## src/rtl/fifo_rd_streamer_if.sv

```systemverilog
// -----------------------------------------------------------------------------
// fifo_rd_streamer_if
//   Groups the two handshakes of fifo_rd_streamer: the synch_fifo read port
//   (fifo_rden / fifo_rddata / fifo_empty) and the downstream valid/ready
//   stream (m_data / m_valid / m_ready).
//
//   master : the streamer's view (drives fifo_rden and the output stream)
//   slave  : the environment's view (FIFO + consumer)
//
//   Parameter FIFO_WIDTH : data word width, must match the attached synch_fifo.
// -----------------------------------------------------------------------------
interface fifo_rd_streamer_if #(
  parameter int FIFO_WIDTH = 32
);
  logic                  fifo_empty;
  logic [FIFO_WIDTH-1:0] fifo_rddata;
  logic                  fifo_rden;
  logic [FIFO_WIDTH-1:0] m_data;
  logic                  m_valid;
  logic                  m_ready;

  modport master (
    input  fifo_empty, fifo_rddata, m_ready,
    output fifo_rden,  m_data,      m_valid
  );

  modport slave (
    output fifo_empty, fifo_rddata, m_ready,
    input  fifo_rden,  m_data,      m_valid
  );
endinterface

```

## src/rtl/fifo_rd_streamer.sv

```systemverilog
// -----------------------------------------------------------------------------
// fifo_rd_streamer
//   Drains a synch_fifo through its read port and presents the words on a
//   valid/ready stream. A 3-entry circular buffer absorbs the FIFO's one-cycle
//   read latency, so the block sustains one word per cycle while m_ready has
//   no combinational path to fifo_rden.
//
// Ports
//   fifo_clk    : clock shared with synch_fifo, rising edge
//   rst         : asynchronous, active-low reset
//   enable      : 1 = fetch from FIFO, 0 = stop fetching and drain held words
//   busy        : state != IDLE
//   rd_word_cnt : delivered-word counter (only with FIFO_RD_STREAMER_CNT_EN)
//   bus         : fifo_rd_streamer_if.master (FIFO read port + output stream)
//
// Optional feature
//   `define FIFO_RD_STREAMER_CNT_EN adds rd_word_cnt[CNT_WIDTH-1:0], which
//   counts pops modulo 2^CNT_WIDTH.
// -----------------------------------------------------------------------------
module fifo_rd_streamer #(
  parameter int FIFO_WIDTH = 32,
  parameter int CNT_WIDTH  = 16
) (
  input  logic                 fifo_clk,
  input  logic                 rst,
  input  logic                 enable,
  output logic                 busy,
`ifdef FIFO_RD_STREAMER_CNT_EN
  output logic [CNT_WIDTH-1:0] rd_word_cnt,
`endif
  fifo_rd_streamer_if.master   bus
);

  typedef enum logic [1:0] {
    IDLE  = 2'd0,
    RUN   = 2'd1,
    DRAIN = 2'd2
  } state_t;

  localparam int DEPTH = 3;

  // Elaboration-time sanity check on the configuration.
  if (CNT_WIDTH < 1 || $bits(bus.fifo_rddata) != FIFO_WIDTH) begin : g_param_check
    $error("fifo_rd_streamer: bad CNT_WIDTH or interface width mismatch");
  end

  state_t                r_state;
  logic                  r_busy;
  logic                  r_inflight;
  logic [1:0]            r_occ;
  logic [1:0]            r_wr_ptr;
  logic [1:0]            r_rd_ptr;
  logic [FIFO_WIDTH-1:0] r_buf [DEPTH];

  logic [2:0]            w_level;
  logic                  w_rden;
  logic                  w_push;
  logic                  w_pop;

  function automatic logic [1:0] ptr_inc(input logic [1:0] p);
    return (p == 2'd2) ? 2'd0 : p + 2'd1;
  endfunction

  // Words held plus the one possibly in flight; reads stop once the buffer
  // could not take every outstanding word, which makes overflow impossible.
  assign w_level = {1'b0, r_occ} + {2'b00, r_inflight};
  assign w_rden  = (r_state == RUN) && !bus.fifo_empty && (w_level < 3'd3);
  assign w_push  = r_inflight;
  assign w_pop   = bus.m_valid && bus.m_ready;

  assign bus.fifo_rden = w_rden;
  assign bus.m_valid   = (r_occ != 2'd0);
  // Head comes straight from storage: no bypass from fifo_rddata.
  assign bus.m_data    = r_buf[r_rd_ptr];
  assign busy          = r_busy;

  // Control FSM; busy is registered alongside the state it mirrors.
  // NOTE: sequential state uses non-blocking assignments only, so every flop
  // samples pre-edge values regardless of block evaluation order.
  always_ff @(posedge fifo_clk or negedge rst) begin
    if (!rst) begin
      r_state <= IDLE;
      r_busy  <= 1'b0;
    end else begin
      case (r_state)
        IDLE: begin
          if (enable) begin
            r_state <= RUN;
            r_busy  <= 1'b1;
          end
        end
        RUN: begin
          if (!enable) r_state <= DRAIN;
        end
        DRAIN: begin
          if (enable) begin
            r_state <= RUN;
          end else if (w_level == 3'd0) begin
            r_state <= IDLE;
            r_busy  <= 1'b0;
          end
        end
        default: begin
          r_state <= IDLE;
          r_busy  <= 1'b0;
        end
      endcase
    end
  end

  // Buffer, pointers, occupancy and the read-latency tracker.
  // NOTE: the 3-word buffer is reset on purpose so m_data reads 0 out of
  // reset; larger memories would normally be left unreset.
  always_ff @(posedge fifo_clk or negedge rst) begin
    if (!rst) begin
      r_inflight <= 1'b0;
      r_occ      <= 2'd0;
      r_wr_ptr   <= 2'd0;
      r_rd_ptr   <= 2'd0;
      for (int i = 0; i < DEPTH; i++) r_buf[i] <= '0;
    end else begin
      r_inflight <= w_rden;
      if (w_push) begin
        r_buf[r_wr_ptr] <= bus.fifo_rddata;
        r_wr_ptr        <= ptr_inc(r_wr_ptr);
      end
      if (w_pop) r_rd_ptr <= ptr_inc(r_rd_ptr);
      case ({w_push, w_pop})
        2'b10:   r_occ <= r_occ + 2'd1;
        2'b01:   r_occ <= r_occ - 2'd1;
        default: r_occ <= r_occ;
      endcase
    end
  end

`ifdef FIFO_RD_STREAMER_CNT_EN
  logic [CNT_WIDTH-1:0] r_cnt;

  always_ff @(posedge fifo_clk or negedge rst) begin
    if (!rst)       r_cnt <= '0;
    else if (w_pop) r_cnt <= r_cnt + 1'b1;
  end

  assign rd_word_cnt = r_cnt;
`endif

  // A push into a full buffer would mean the read throttle is broken.
  a_no_overflow : assert property (@(posedge fifo_clk) disable iff (!rst)
    !(w_push && r_occ == 2'd3));

endmodule

```

## src/flat_wrapper.sv

```systemverilog
// flat-port wrapper written by rule: the top's interface ports become plain ports
module fifo_rd_streamer_flat 
#(
  parameter int FIFO_WIDTH = 32,
  parameter int CNT_WIDTH  = 16
)
  (fifo_clk, rst, enable, busy, bus_fifo_empty, bus_fifo_rddata, bus_m_ready, bus_fifo_rden, bus_m_data, bus_m_valid);
  fifo_rd_streamer_if #(.FIFO_WIDTH(FIFO_WIDTH)) bus_i ();
  input  logic fifo_clk;
  input  logic rst;
  input  logic enable;
  output logic busy;
  input wire logic [$bits(bus_i.fifo_empty)-1:0] bus_fifo_empty;
  input wire logic [$bits(bus_i.fifo_rddata)-1:0] bus_fifo_rddata;
  input wire logic [$bits(bus_i.m_ready)-1:0] bus_m_ready;
  output wire logic [$bits(bus_i.fifo_rden)-1:0] bus_fifo_rden;
  output wire logic [$bits(bus_i.m_data)-1:0] bus_m_data;
  output wire logic [$bits(bus_i.m_valid)-1:0] bus_m_valid;
  assign bus_i.fifo_empty = bus_fifo_empty;
  assign bus_i.fifo_rddata = bus_fifo_rddata;
  assign bus_i.m_ready = bus_m_ready;
  assign bus_fifo_rden = bus_i.fifo_rden;
  assign bus_m_data = bus_i.m_data;
  assign bus_m_valid = bus_i.m_valid;
  fifo_rd_streamer #(.FIFO_WIDTH(FIFO_WIDTH), .CNT_WIDTH(CNT_WIDTH)) u_core (.fifo_clk(fifo_clk), .rst(rst), .enable(enable), .busy(busy), .bus(bus_i));
endmodule
```

## config.mk

```make
export PLATFORM = ihp-sg13g2
export DESIGN_NAME = fifo_rd_streamer_flat
export DESIGN_NICKNAME = d
export VERILOG_FILES = /design/src/rtl/fifo_rd_streamer_if.sv /design/src/rtl/fifo_rd_streamer.sv /design/src/flat_wrapper.sv
export SDC_FILE = /design/constraint.sdc
export NUM_CORES = 1
export LEC_CHECK = 0
export ABC_AREA = 1
export BUFFER_PORTS_ARGS = -buffer_cell sg13g2_buf_2
export CORE_MARGIN = 20
export CORE_UTILIZATION = 55
export DETAILED_ROUTE_END_ITERATION = 6
export GPL_TIMING_DRIVEN = 0
export PLACE_DENSITY_LB_ADDON = 0.05
export SETUP_SLACK_MARGIN = 0.05
export SLEW_MARGIN = 20
export SYNTH_ARGS = -nofsm -noshare
export SYNTH_HDL_FRONTEND = slang
export SYNTH_SLANG_ARGS = --single-unit
```

## constraint.sdc

```tcl
create_clock -name fifo_clk -period 2.5 [get_ports fifo_clk]
set_clock_uncertainty 0.05 [all_clocks]
set_input_delay 0.25 -clock fifo_clk [delete_from_list [all_inputs] [get_ports fifo_clk]]
set_output_delay 0.25 -clock fifo_clk [all_outputs]
set_load 0.05 [all_outputs]
```

# --- Word-level counts from Yosys, hierarchy flattened ---
# Index checks and enable logic that the tools add are counted.
word_totals:
  latchBits: 0
  ff_bits: 106
  input_bits: 37
  romBits: 0
  ramBits: 0
  output_inout_bits: 35
  n_memories: 0
  wordCells: 61
classes:
  eq_ne: 11
  n_mul: 0
  div_mod_pow: 0
  bitwise: 3
  n_shift: 0
  n_addsub: 5
  reduce_logical: 11
  mux: 18
  n_lt_le_gt_ge: 4
op_table:
  columns: ["operator", "n"]
  rows:
  - ["bitwise mux 96 bit", 1]
  - ["two-way mux 32 bit", 3]
  - ["binary-select mux 32 bit (select 2 bit)", 1]
  - ["demux 32 bit (select 2 bit)", 1]
  - ["two-way mux 2 bit", 6]
  - ["equality test 2 bit (second input constant)", 4]
  - ["adder 2 x 1 -> 2 bit (second input constant)", 3]
  - ["greater-or-equal comparator 3 bit (second input constant)", 2]
  - ["inequality test 2 bit (second input constant)", 3]
  - ["NOT 2 -> 3 bit", 2]
  - ["one-hot mux 2 bit (3 select lines)", 1]
  - ["equality test 2 x 1 -> 1 bit (second input constant)", 2]
  - ["logical AND 1 bit", 4]
  - ["one-hot mux 2 bit (2 select lines)", 1]
  - ["AND reduction 4 bit", 1]
  - ["nonzero test 2 bit", 2]
  - ["adder 2 x 1 -> 3 bit", 1]
  - ["zero test 3 bit", 1]
  - ["less-than comparator 3 x 1 -> 1 bit (second input constant)", 1]
  - ["less-than comparator 3 x 2 -> 1 bit (second input constant)", 1]
  - ["two-way mux 1 bit", 3]
  - ["inequality test 3 x 2 -> 1 bit (second input constant)", 1]
  - ["one-hot mux 1 bit (3 select lines)", 1]
  - ["AND reduction 3 bit", 1]
  - ["5 further kinds", 5]

# --- Longest topological paths before layout ---
# Gate-level depths: netlist of the first run.
logic_depth:
  depth_word: 6
  mapped_depth: 7

# --- Worst setup path before layout of the first run ---
# No wires, ideal clock.
synth_path:
  path_type: "register to register"
  startpoint: "reg u_core.r_occ[0]"
  endpoint: "reg u_core.r_inflight"
  path_buffers: 0
  arrival_ps: 816
  required_ps: 2149
  setup_ps: 301
  slack_ps: 1333
  synth_period_minus_slack_ps: 1167
  path_stages_with_launch: 4
  cell_sequence: "dfrbpq_1 inv_1 a21oi_1 nor3_1"
synth_between:
  elab_chain_len: 3
synth_lines:
  columns: ["element", "line", "text"]
  rows:
  - ["start: declaration", "fifo_rd_streamer.sv:50", "logic [1:0] r_occ;"]
  - ["start signal: assignment", "fifo_rd_streamer.sv:129", "2'b10: r_occ <= r_occ + 2'd1;"]
  - ["start signal: assignment", "fifo_rd_streamer.sv:130", "2'b01: r_occ <= r_occ - 2'd1;"]
  - ["start signal: assignment", "fifo_rd_streamer.sv:131", "default: r_occ <= r_occ;"]
  - ["adder 2 x 1 -> 3 bit", "fifo_rd_streamer.sv:66", "assign w_level = {1'b0, r_occ} + {2'b00, r_inflight};"]
  - ["less-than comparator 3 x 2 -> 1 bit", "fifo_rd_streamer.sv:67", "assign w_rden = (r_state == RUN) && !bus.fifo_empty && (w_level < 3'd3);"]
  - ["logical AND 1 bit", "fifo_rd_streamer.sv:67", null]
  - ["via bus_fifo_rden", "flat_wrapper.sv:16", "output wire logic [$bits(bus_i.fifo_rden)-1:0] bus_fifo_rden;"]
  - ["end signal: assignment", "fifo_rd_streamer.sv:122", "r_inflight <= w_rden;"]
  - ["end: declaration", "fifo_rd_streamer.sv:49", "logic r_inflight;"]
# The timed path passes the listed nets, and every way through them passes these cells.
# A chain may end at the register's enable or synchronous reset.

# --- Final worst setup path of the first run ---
layout_path:
  startpoint: "reg u_core.r_rd_ptr[0]"
  endpoint: "out bus_m_data[23]"
layout_between:
  elab_chain_len: 4
layout_lines:
  columns: ["element", "line", "text"]
  rows:
  - ["start: declaration", "fifo_rd_streamer.sv:52", "logic [1:0] r_rd_ptr;"]
  - ["start signal: assignment", "fifo_rd_streamer.sv:127", "if (w_pop) r_rd_ptr <= ptr_inc(r_rd_ptr);"]
  - ["NOT 2 -> 3 bit (not written as such)", "fifo_rd_streamer.sv:74", "assign bus.m_data = r_buf[r_rd_ptr];"]
  - ["binary-select mux 32 bit (select 2 bit)", "fifo_rd_streamer.sv:74", null]
  - ["two-way mux 32 bit (not written as such) (2 in a row)", "fifo_rd_streamer.sv:74", null]
  - ["end: declaration", "flat_wrapper.sv:17", "output wire logic [$bits(bus_i.m_data)-1:0] bus_m_data;"]
# No other way between the ends. The select of a mux whose other input is x is not followed.

==> results of run 1 <==
stage by stage:
stage	std cells	utilization	instance area (µm²)	power, mW	hold slack [ns]
floorplan	539	-	8700	5.22	0.218
global placement	610	0.617	9340	5.91	0.223
detailed placement	660	0.641	9710	6.05	0.230
CTS	685	0.671	10200	6.95	0.0527
global route	685	0.671	10200	7.27	0.0353
finish	685	0.671	10200	6.91	0.0691
registers in the layout (all words and copies together) (netlist names):
signal             count
u_core.r_inflight      1
u_core.r_wr_ptr        2
u_core.r_occ           2
u_core.busy            1
u_core.r_rd_ptr        2
u_core.r_buf          96
u_core.r_state         2
cell type report:
type                            instances  area, µm²
Sequential cell                       106       5190
Fill cell                             770       4990
Multi-Input combinational cell        360       2910
Clock inverter                          6       32.7
Buffer                                 30        350
Inverter                               43        243
Timing Repair Buffer                  123       1040
Clock buffer                           17        392
worst max-delay path: cells and delay by family (launching register included):
kind,cells,cell delay [ns]
buffers and inverters,4,0.60
DFF,1,0.22
and+or+nand+nor,3,0.22
cell families (layout without fill, tap and decap cells):
kind of cell,after synthesis,count (layout),synth area share
flip-flops,106,106,0.597
AO/OA/AOI/OAI,106,106,0.111
XOR/XNOR,1,1,0.00167
multiplexers,1,1,0.00209
buffers and inverters,73,219,0.0682
AND/OR/NAND/NOR,252,252,0.221
layout by cell type (no fill, tap or decap):
| cell | instances |
|---|---|
| buf_2 | 76 |
| xor2_1 | 1 |
| nand2_2 | 1 |
| buf_1 | 58 |
| nand3_1 | 35 |
| nor2b_1 | 1 |
| inv_4 | 1 |
| a21oi_1 | 6 |
| inv_1 | 46 |
| buf_4 | 18 |
| nor2_1 | 4 |
| nor2b_2 | 1 |
| buf_8 | 16 |
| nor3_1 | 1 |
| dlygate4sd3_1 | 2 |
| dfrbpq_1 | 106 |
| mux2_1 | 1 |
| nand2_1 | 205 |
| o21ai_1 | 100 |
| nor2_2 | 3 |
| nand4_1 | 1 |
| inv_2 | 2 |
final timing paths:
path,startpoint,end,cells past startpoint
setup / recovery,u_core.r_rd_ptr[0]$_DFFE_PN0P_,bus_m_data[23],7
hold / removal,bus_fifo_rddata[7],u_core.r_buf[71]$_DFFE_PN0P_,3
setup reg to reg,u_core.r_inflight$_DFF_PN0_,u_core.r_buf[28]$_DFFE_PN0P_,9
hold reg to reg,u_core.r_buf[92]$_DFFE_PN0P_,u_core.r_buf[92]$_DFFE_PN0P_,2
max in group asynchronous,rst,u_core.r_buf[49]$_DFFE_PN0P_,4
min in group asynchronous,rst,u_core.r_buf[50]$_DFFE_PN0P_,3
power by group through the flow:
| stage | Clock [mW] | Combinational, mW | Sequential, mW |
|---|---|---|---|
| after detailed placement | 0 | 2.37 | 3.68 |
| after CTS | 0.909 | 2.38 | 3.66 |
| after global routing | 0.973 | 2.58 | 3.72 |
| after floorplan | 0 | 1.61 | 3.62 |
| after global placement | 0 | 2.25 | 3.67 |
| final | 0.896 | 2.35 | 3.66 |
cell usage after synthesis:
library cell / n
inv_1: 40
nor2_1: 4
buf_2: 5
nor2b_1: 1
xor2_1: 1
nand3_1: 35
nor2_2: 3
nand2_1: 205
mux2_1: 1
dfrbpq_1: 106
buf_4: 17
nand4_1: 1
a21oi_1: 6
nand2_2: 1
inv_2: 2
nor3_1: 1
nor2b_2: 1
inv_4: 1
o21ai_1: 100
buf_1: 8
routing by layer:
| metal | vias up | share of wire | track usage |
|---|---|---|---|
| Metal1 | 2098 | - | - |
| Metal2 | 1874 | 0.53 | 0.226 |
| Metal3 | 71 | 0.44 | 0.142 |
| Metal4 | 0 | 0.024 | 0 |
| Metal5 | - | 0 | 0 |
==> impl_metrics.csv, run 1 <==
group,metric,value,unit
clock_network,numCtsBuffers,17,
setup_path,r2r_setup_slack,1.10,ns
clock_network,cts.sinks,106,
drt,drtIter0Drc,200,
drt,wl_metal4,437,µm
layout,drive_above_1_share,0.172,
placed_design,post-dp-hpwl,13800,µm
setup_path,crit_fanout,8,
layout,layout.nets,718,
worst_hold_path,hold_class,"primary input to flip-flop",
pwr,p_leak,368,nW
sta,fin_ws,0.802,ns
floorplanning,initial_core_util,0.574,
drt,first_pass_iters,4,
sta,grt_setup_unrepaired,"no",
setup_path,crit_slowest_cell,"dfrbpq_1",
layout,synthToLayoutAreaGrowth,16.8,%
setup_path,path_class,"flip-flop to output port",
yosys,netlist_area,8700,µm²
floorplanning,dieArea,27500,µm²
pwr,p_int,4.61,mW
placed_design,place_ws,1.12,ns
clock_network,clk_latency,0.34,ns
setup_path,slowest_delay,0.22,ns
floorplanning,die_x,166,µm
drt,ant_nets,0,
sta,setup_violations,0,
yosys,synth_top_area_frac,0.597,
pwr,p_sw_frac,0.333,
sta,drv_fanout,1,
placed_design,gp_congestion,0.504,
setup_path,crit_required,2.20,ns
sta,period_share,0.679,
clock_network,cts_resized,0,
pwr,ir_worst_vdd,0.00884,V
floorplanning,ios,72,
drt,wl_metal3,7940,µm
setup_path,endpoint_kind,"output port",
yosys,synth_top_cell_by_area,"dfrbpq_1",
drt,viasPerCell,5.90,
sta,fin_crit,1.70,ns
layout,antenna_cells,0,
pwr,clockPowerShare,0.130,
yosys,syn_area_per_cell,16.1,µm²
yosys,synth.area.top_cells,"dfrbpq_1, nand2_1, o21ai_1",
yosys,yosysSeqAreaShare,0.597,
yosys,synth_fp_nets,576,
sta,max-slew-margin-rel,0.897,
sta,slew_violations,0,
yosys,synth.distinct_cells,20,
run,max_cap_violations,0,
setup_path,crit_arrival,1.40,ns
status,violations,"max-fanout violations",
drt,drt_wl_total,17900,µm
drt,wl_per_cell,26.2,µm
clock_network,cts_tree,"built",
global_routing,grt_pass1_wl,28400,µm
global_routing,antenna_found_initial,0,
drt,post-route-drc-count,0,
sta,hold_violations,0,
clock_network,cts_hold_buf,2,
placed_design,io_buffer_count,71,
clock_network,ctsRootBufferMaster,"buf_4",
clock_network,htree_levels,4,
yosys,syn_inst,539,
pwr,cellPowerDensity,679,nW/µm²
drt,wl_metal2,9540,µm
pwr,p_seq_frac,0.531,
status,status,"complete, but fails checks",
clock_network,clk_path_buf_depth,2,
floorplanning,design.core.area,15200,µm²
global_routing,grt_pass1_vias,4239,
sta,worst_pin_slew,0.257,ns
pwr,combPwrFrac,0.340,
clock_network,clk_pin_slew,0.04,ns
sta,fmax,589,MHz
clock_network,post-cts-setup-buffers,0,
yosys,yosysWarnings,1,
yosys,ys_ff_latch,106,
drt,vias,4043,
floorplanning,tapCellCount,0,
global_routing,overflow,0,
setup_path,cp-start-kind,"flip-flop",
floorplanning,die_h,166,µm
global_routing,grt_max_degree,17,
sta,fin_tns_setup,0,ns
floorplanning,placementRows,32,
setup_path,worstPathCellList,"nand2_1, inv_1, buf_2, buf_1, nand2_1, nand3_1, buf_2",
global_routing,grtUsageTotal,0.0897,
pwr,switching_power,2.30,mW
Note: power is estimated with default switching activity, not from simulation.
==> run 2, diff against run 1 <==
- CORE_UTILIZATION: 55 -> 51
- clock period: 2.5 -> 1.45 ns (I/O delays scaled with it)
==> impl_metrics.csv, run 2 (same netlist as run 1, synthesis figures left out) <==
group,metric,value,unit
status,status,"complete, but fails checks",
status,violations,"max-fanout violations",
setup_path,reg2regPathDepth,8,
sta,fmax,729,MHz
layout,layout.nets,763,
worst_hold_path,whs_path_depth,5,
worst_hold_path,hold_path_end,"u_core.r_occ[1]$_DFFE_PN0P_",
drt,wl_metal4,255,µm
layout,seq_area,5200,µm²
sta,period_share,0.946,
drt,viasPerCell,5.72,
sta,fin_ws,0.0788,ns
layout,mostFrequentLayoutCells,"nand2_1, dfrbpq_1, o21ai_1",
sta,fin_crit,1.37,ns
global_routing,grt_max_degree,17,
layout,multiInputGateArea,2920,µm²
layout,stdcell_area,11300,µm²
setup_path,reg2reg_from,"u_core.r_inflight$_DFF_PN0_",
floorplanning,die_h,171,µm
floorplanning,initial_core_util,0.536,
global_routing,grtUsageTotal,0.0894,
drt,first_pass_iters,4,
drt,post-route-drc-count,0,
worst_hold_path,hold_class,"primary input to flip-flop",
drt,ant_nets,0,
setup_path,cp-start-kind,"flip-flop",
worst_hold_path,hp-start,"bus_m_ready",
setup_path,crit_fanout,4,
clock_network,clk_pin_slew,0.04,ns
layout,drive_above_1_share,0.210,
run,max_cap_violations,0,
setup_path,crit_slowest_cell,"dfrbpq_2",
drt,vias,4177,
setup_path,r2r_setup_slack,0.15,ns
layout,final_cells,730,
floorplanning,ios,72,
setup_path,rr_endpoint,"u_core.r_buf[8]$_DFFE_PN0P_",
placed_design,io_buffer_count,71,
clock_network,numCtsBuffers,17,
drt,wl_per_cell,25.7,µm
clock_network,cts_tree,"built",
setup_path,crit_arrival,1.18,ns
sta,slew_violations,0,
global_routing,grt_pass1_wl,29200,µm
pwr,ir_worst_vdd,0.0113,V
floorplanning,die_x,171,µm
sta,worst_pin_slew,0.246,ns
sta,fin_tns_setup,0,ns
placed_design,dp_cells,660,
global_routing,antenna_found_initial,0,
clock_network,cts.sinks,106,
layout,top_register,"u_core.r_buf",
setup_path,crit_family,"buffers and inverters",
drt,drtIter0Drc,179,
setup_path,crit_required,1.25,ns
clock_network,ctsRootBufferMaster,"buf_4",
global_routing,overflow,0,
placed_design,place_area,9710,µm²
setup_path,worst-path-stages,7,
global_routing,grt_pass1_vias,4510,
clock_network,clk_path_buf_depth,2,
setup_path,worstPathCellList,"inv_2, nor2_2, buf_1, buf_1, nand2_1, nand3_1, buf_2",
setup_path,cp_num_buf_inv,4,
floorplanning,dieArea,29100,µm²
placed_design,place_ws,0.114,ns
placed_design,gp_congestion,0.502,
layout,fillers,777,
placed_design,post-dp-hpwl,13600,µm
layout,final_common_cell,"nand2_1",
setup_path,crit_top_cell,"buf_1",
sta,hold_violations,0,
setup_path,path_class,"flip-flop to output port",
layout,synthToLayoutAreaGrowth,29.9,%
floorplanning,design.core.area,16200,µm²
sta,setup_violations,0,
layout,antenna_cells,0,
drt,drt_wl_total,18800,µm
sta,grt_setup_unrepaired,"yes",
floorplanning,tapCellCount,0,
pwr,p_leak,398,nW
sta,drv_fanout,1,
drt,wl_metal3,8640,µm
sta,max-slew-margin-rel,0.902,
clock_network,htree_levels,4,
floorplanning,placementRows,33,
layout,largest_register_ffs,96,
clock_network,clk_latency,0.34,ns
pwr,cellPowerDensity,1150,nW/µm²
drt,wl_metal2,9900,µm
drt,topRoutingLayerUsed,"Metal4",
setup_path,endpoint_kind,"output port",
setup_path,slowest_delay,0.19,ns
==> run 2: worst max-delay path by stage <==
stage                                         startpoint  slack [ns]                           end
after CTS                 u_core.r_rd_ptr[1]$_DFFE_PN0P_        0.05                bus_m_data[10]
after detailed placement     u_core.r_inflight$_DFF_PN0_        0.11   u_core.r_buf[3]$_DFFE_PN0P_
after global placement                               rst       -0.31  u_core.r_buf[16]$_DFFE_PN0P_
final                     u_core.r_rd_ptr[1]$_DFFE_PN0P_        0.08                bus_m_data[29]
after global routing      u_core.r_rd_ptr[1]$_DFFE_PN0P_       -0.02                bus_m_data[29]
after floorplan              u_core.r_occ[0]$_DFFE_PN0P_        0.28   u_core.r_inflight$_DFF_PN0_
==> run 2: routing by layer <==
layer / vias to the layer above / track usage
Metal4: 0 / 0
Metal2: 1931 / 0.214
Metal5: - / 0
Metal3: 55 / 0.151
Metal1: 2191 / -
==> run 2: power by group <==
group          switching, mW  internal, mW  total (mW)
combinational           2.98          2.12        5.10
clock                  0.701         0.846        1.55
sequential             0.465          5.85        6.32
total                   4.15          8.82        13.0
==> run 2: metrics by stage <==
step	hold slack [ns]	power, mW	utilization
5_1_grt	0.00910	13.6	0.696
4_1_cts	0.00559	12.5	0.676
3_3_place_gp	0.224	10.2	0.576
6_report	0.0178	13.0	0.696
2_1_floorplan	0.151	9.01	-
3_5_place_dp	0.229	10.4	0.598
==> run 2: area by class of cell <==
| cell class | instances | share of cell area |
|---|---|---|
| Timing Repair Buffer | 168 | 0.183 |
| Sequential cell | 106 | 0.460 |
| Clock inverter | 6 | 0.00289 |
| Multi-Input combinational cell | 360 | 0.259 |
| Clock buffer | 17 | 0.0347 |
| Buffer | 30 | 0.0389 |
| Inverter | 43 | 0.0220 |
==> run 2: what timing repair did <==
item	CTS	global route
gates resized for setup	49	42
setup endpoints to repair	25	75
pin swaps	2	7
hold buffers	34	0
setup buffers	3	10
cloned	0	0
hold endpoints to repair	100	0
==> run 2: worst register-to-register path, delay by kind of cell (launching register included) <==
kind / cells / stage delay (ns)
compound gates: 1 / 0.13
flops: 1 / 0.25
simple gates: 2 / 0.13
buf+inv: 5 / 0.61
==> run 3, diff against run 2 <==
--- a/config.mk
+++ b/config.mk
@@ -9,4 +9,6 @@
 export BUFFER_PORTS_ARGS = -buffer_cell sg13g2_buf_2
+export CAP_MARGIN = 20
 export CORE_MARGIN = 20
 export CORE_UTILIZATION = 51
+export CTS_BUF_LIST = sg13g2_buf_16
 export DETAILED_ROUTE_END_ITERATION = 6
==> constraint.sdc (replaced) <==
create_clock -name fifo_clk -period 1.45 [get_ports fifo_clk]
set_clock_uncertainty 0.05 [all_clocks]
set_input_delay 0.29 -clock fifo_clk [delete_from_list [all_inputs] [get_ports fifo_clk]]
set_output_delay 0.29 -clock fifo_clk [all_outputs]
set_load 0.05 [all_outputs]
==> impl_metrics.csv, run 3 (same netlist as run 1, synthesis figures left out) <==
group,metric,value,unit
status,status,"complete, but fails checks",
status,violations,"max-fanout violations",
pwr,cellPowerDensity,1260,nW/µm²
setup_path,worstPathCellList,"inv_4, nor2_2, buf_1, buf_1, nand2_1, nand3_1, buf_2",
clock_network,ctsRootBufferMaster,"buf_16",
placed_design,place_area,9710,µm²
sta,fmax,724,MHz
global_routing,grtUsageTotal,0.0883,
setup_path,r2r_setup_slack,0.18,ns
clock_network,clk_latency,0.21,ns
worst_hold_path,whs_path_depth,2,
layout,multiInputGateArea,2920,µm²
sta,period_share,0.953,
pwr,ir_worst_vdd,0.0154,V
drt,wl_metal2,9540,µm
floorplanning,placementRows,33,
setup_path,crit_required,1.11,ns
floorplanning,die_h,171,µm
global_routing,grt_max_degree,17,
layout,top_register,"u_core.r_buf",
sta,fin_tns_setup,0,ns
sta,setup_violations,0,
drt,drt_wl_total,18400,µm
drt,wl_metal4,323,µm
sta,grt_setup_unrepaired,"yes",
layout,fillers,764,
clock_network,cts_hold_buf,0,
placed_design,post-dp-hpwl,13600,µm
drt,post-route-drc-count,0,
setup_path,crit_slowest_cell,"dfrbpq_2",
setup_path,endpoint_kind,"output port",
sta,hold_violations,0,
setup_path,cp-start-kind,"flip-flop",
layout,synthToLayoutAreaGrowth,28.8,%
layout,stdcell_area,11200,µm²
floorplanning,initial_core_util,0.536,
layout,final_common_cell,"nand2_1",
setup_path,reg2regPathDepth,6,
setup_path,crit_top_cell,"buf_1",
clock_network,numCtsBuffers,17,
drt,first_pass_iters,5,
layout,largest_register_ffs,96,
sta,drv_fanout,1,
placed_design,io_buffer_count,71,
layout,drive_above_1_share,0.219,
sta,worst_pin_slew,0.248,ns
floorplanning,ios,72,
drt,drtIter0Drc,131,
clock_network,clk_path_buf_depth,2,
setup_path,startpoint,"u_core.r_rd_ptr[1]$_DFFE_PN0P_",
floorplanning,tapCellCount,0,
global_routing,grt_pass1_vias,4415,
pwr,p_leak,408,nW
clock_network,cts.sinks,106,
setup_path,reg2reg_from,"u_core.r_inflight$_DFF_PN0_",
layout,seq_area,5200,µm²
sta,fin_ws,0.0687,ns
clock_network,htree_levels,4,
layout,final_cells,698,
sta,whs,0.153,ns
global_routing,grt_pass1_wl,28700,µm
layout,final_util,0.691,
drt,vias,4068,
sta,max-slew-margin-rel,0.901,
floorplanning,design.core.area,16200,µm²
setup_path,crit_arrival,1.04,ns
worst_hold_path,hold_class,"primary input to flip-flop",
floorplanning,dieArea,29100,µm²
layout,antenna_cells,0,
setup_path,slowest_delay,0.20,ns
run,max_cap_violations,0,
placed_design,place_ws,0.0174,ns
global_routing,overflow,0,
floorplanning,die_x,171,µm
clock_network,clk_pin_slew,0.03,ns
pwr,p_total,14.1,mW
setup_path,path_class,"flip-flop to output port",
drt,viasPerCell,5.83,
sta,fin_crit,1.38,ns
sta,slew_violations,0,
setup_path,rr_endpoint,"u_core.r_buf[60]$_DFFE_PN0P_",
placed_design,dp_cells,660,
layout,mostFrequentLayoutCells,"nand2_1, dfrbpq_1, o21ai_1",
layout,layout.nets,731,
drt,wl_metal3,8580,µm
setup_path,crit_fanout,4,
clock_network,cts_tree,"built",
global_routing,antenna_found_initial,0,
drt,wl_per_cell,26.4,µm
placed_design,gp_congestion,0.502,
setup_path,critPathCapture,"bus_m_data[29]",
drt,ant_nets,0,
[run 3: power by group]
part           switching, mW  internal (mW)  total [mW]
clock                  0.842           1.70        2.55
sequential             0.467           5.87        6.33
combinational           2.99           2.22        5.21
total                   4.29           9.79        14.1
[run 3: routing by layer]
metal / part of all wire / up-vias / track usage
Metal1: - / 2129 / -
Metal2: 0.52 / 1888 / 0.210
Metal4: 0.018 / 0 / 0
Metal3: 0.47 / 51 / 0.150
Metal5: 0 / - / 0
[run 3: repair_timing]
action,in CTS,in global routing
pin swaps,2,8
setup buffers,3,12
cloned,0,0
gates resized for setup,52,51
setup endpoints to repair,25,70
[run 3: final cells by class]
class,instances,area share
clock buffers,17,0.0688
multi-input cells,360,0.261
clock inverters,6,0.00291
plain buffers,30,0.0405
inverters,43,0.0225
repair buffers,136,0.141
flip-flops and latches,106,0.464
[run 3: worst max-delay path, delay by kind of cell (launching register included)]
family                 cells  cell delay [ns]
buffers and inverters      4             0.39
DFF                        1             0.20
and+or+nand+nor            3             0.25
[run 3: how the worst min path moves through the flow]
stage | startpoint | end | slack [ns]
floorplan | u_core.r_buf[64]$_DFFE_PN0P_ | u_core.r_buf[64]$_DFFE_PN0P_ | 0.22
global placement | u_core.busy$_DFFE_PN0P_ | u_core.busy$_DFFE_PN0P_ | 0.22
detailed placement | u_core.busy$_DFFE_PN0P_ | u_core.busy$_DFFE_PN0P_ | 0.23
CTS | bus_fifo_empty | u_core.r_inflight$_DFF_PN0_ | 0.14
global route | bus_fifo_empty | u_core.r_inflight$_DFF_PN0_ | 0.12
finish | bus_fifo_empty | u_core.r_inflight$_DFF_PN0_ | 0.15
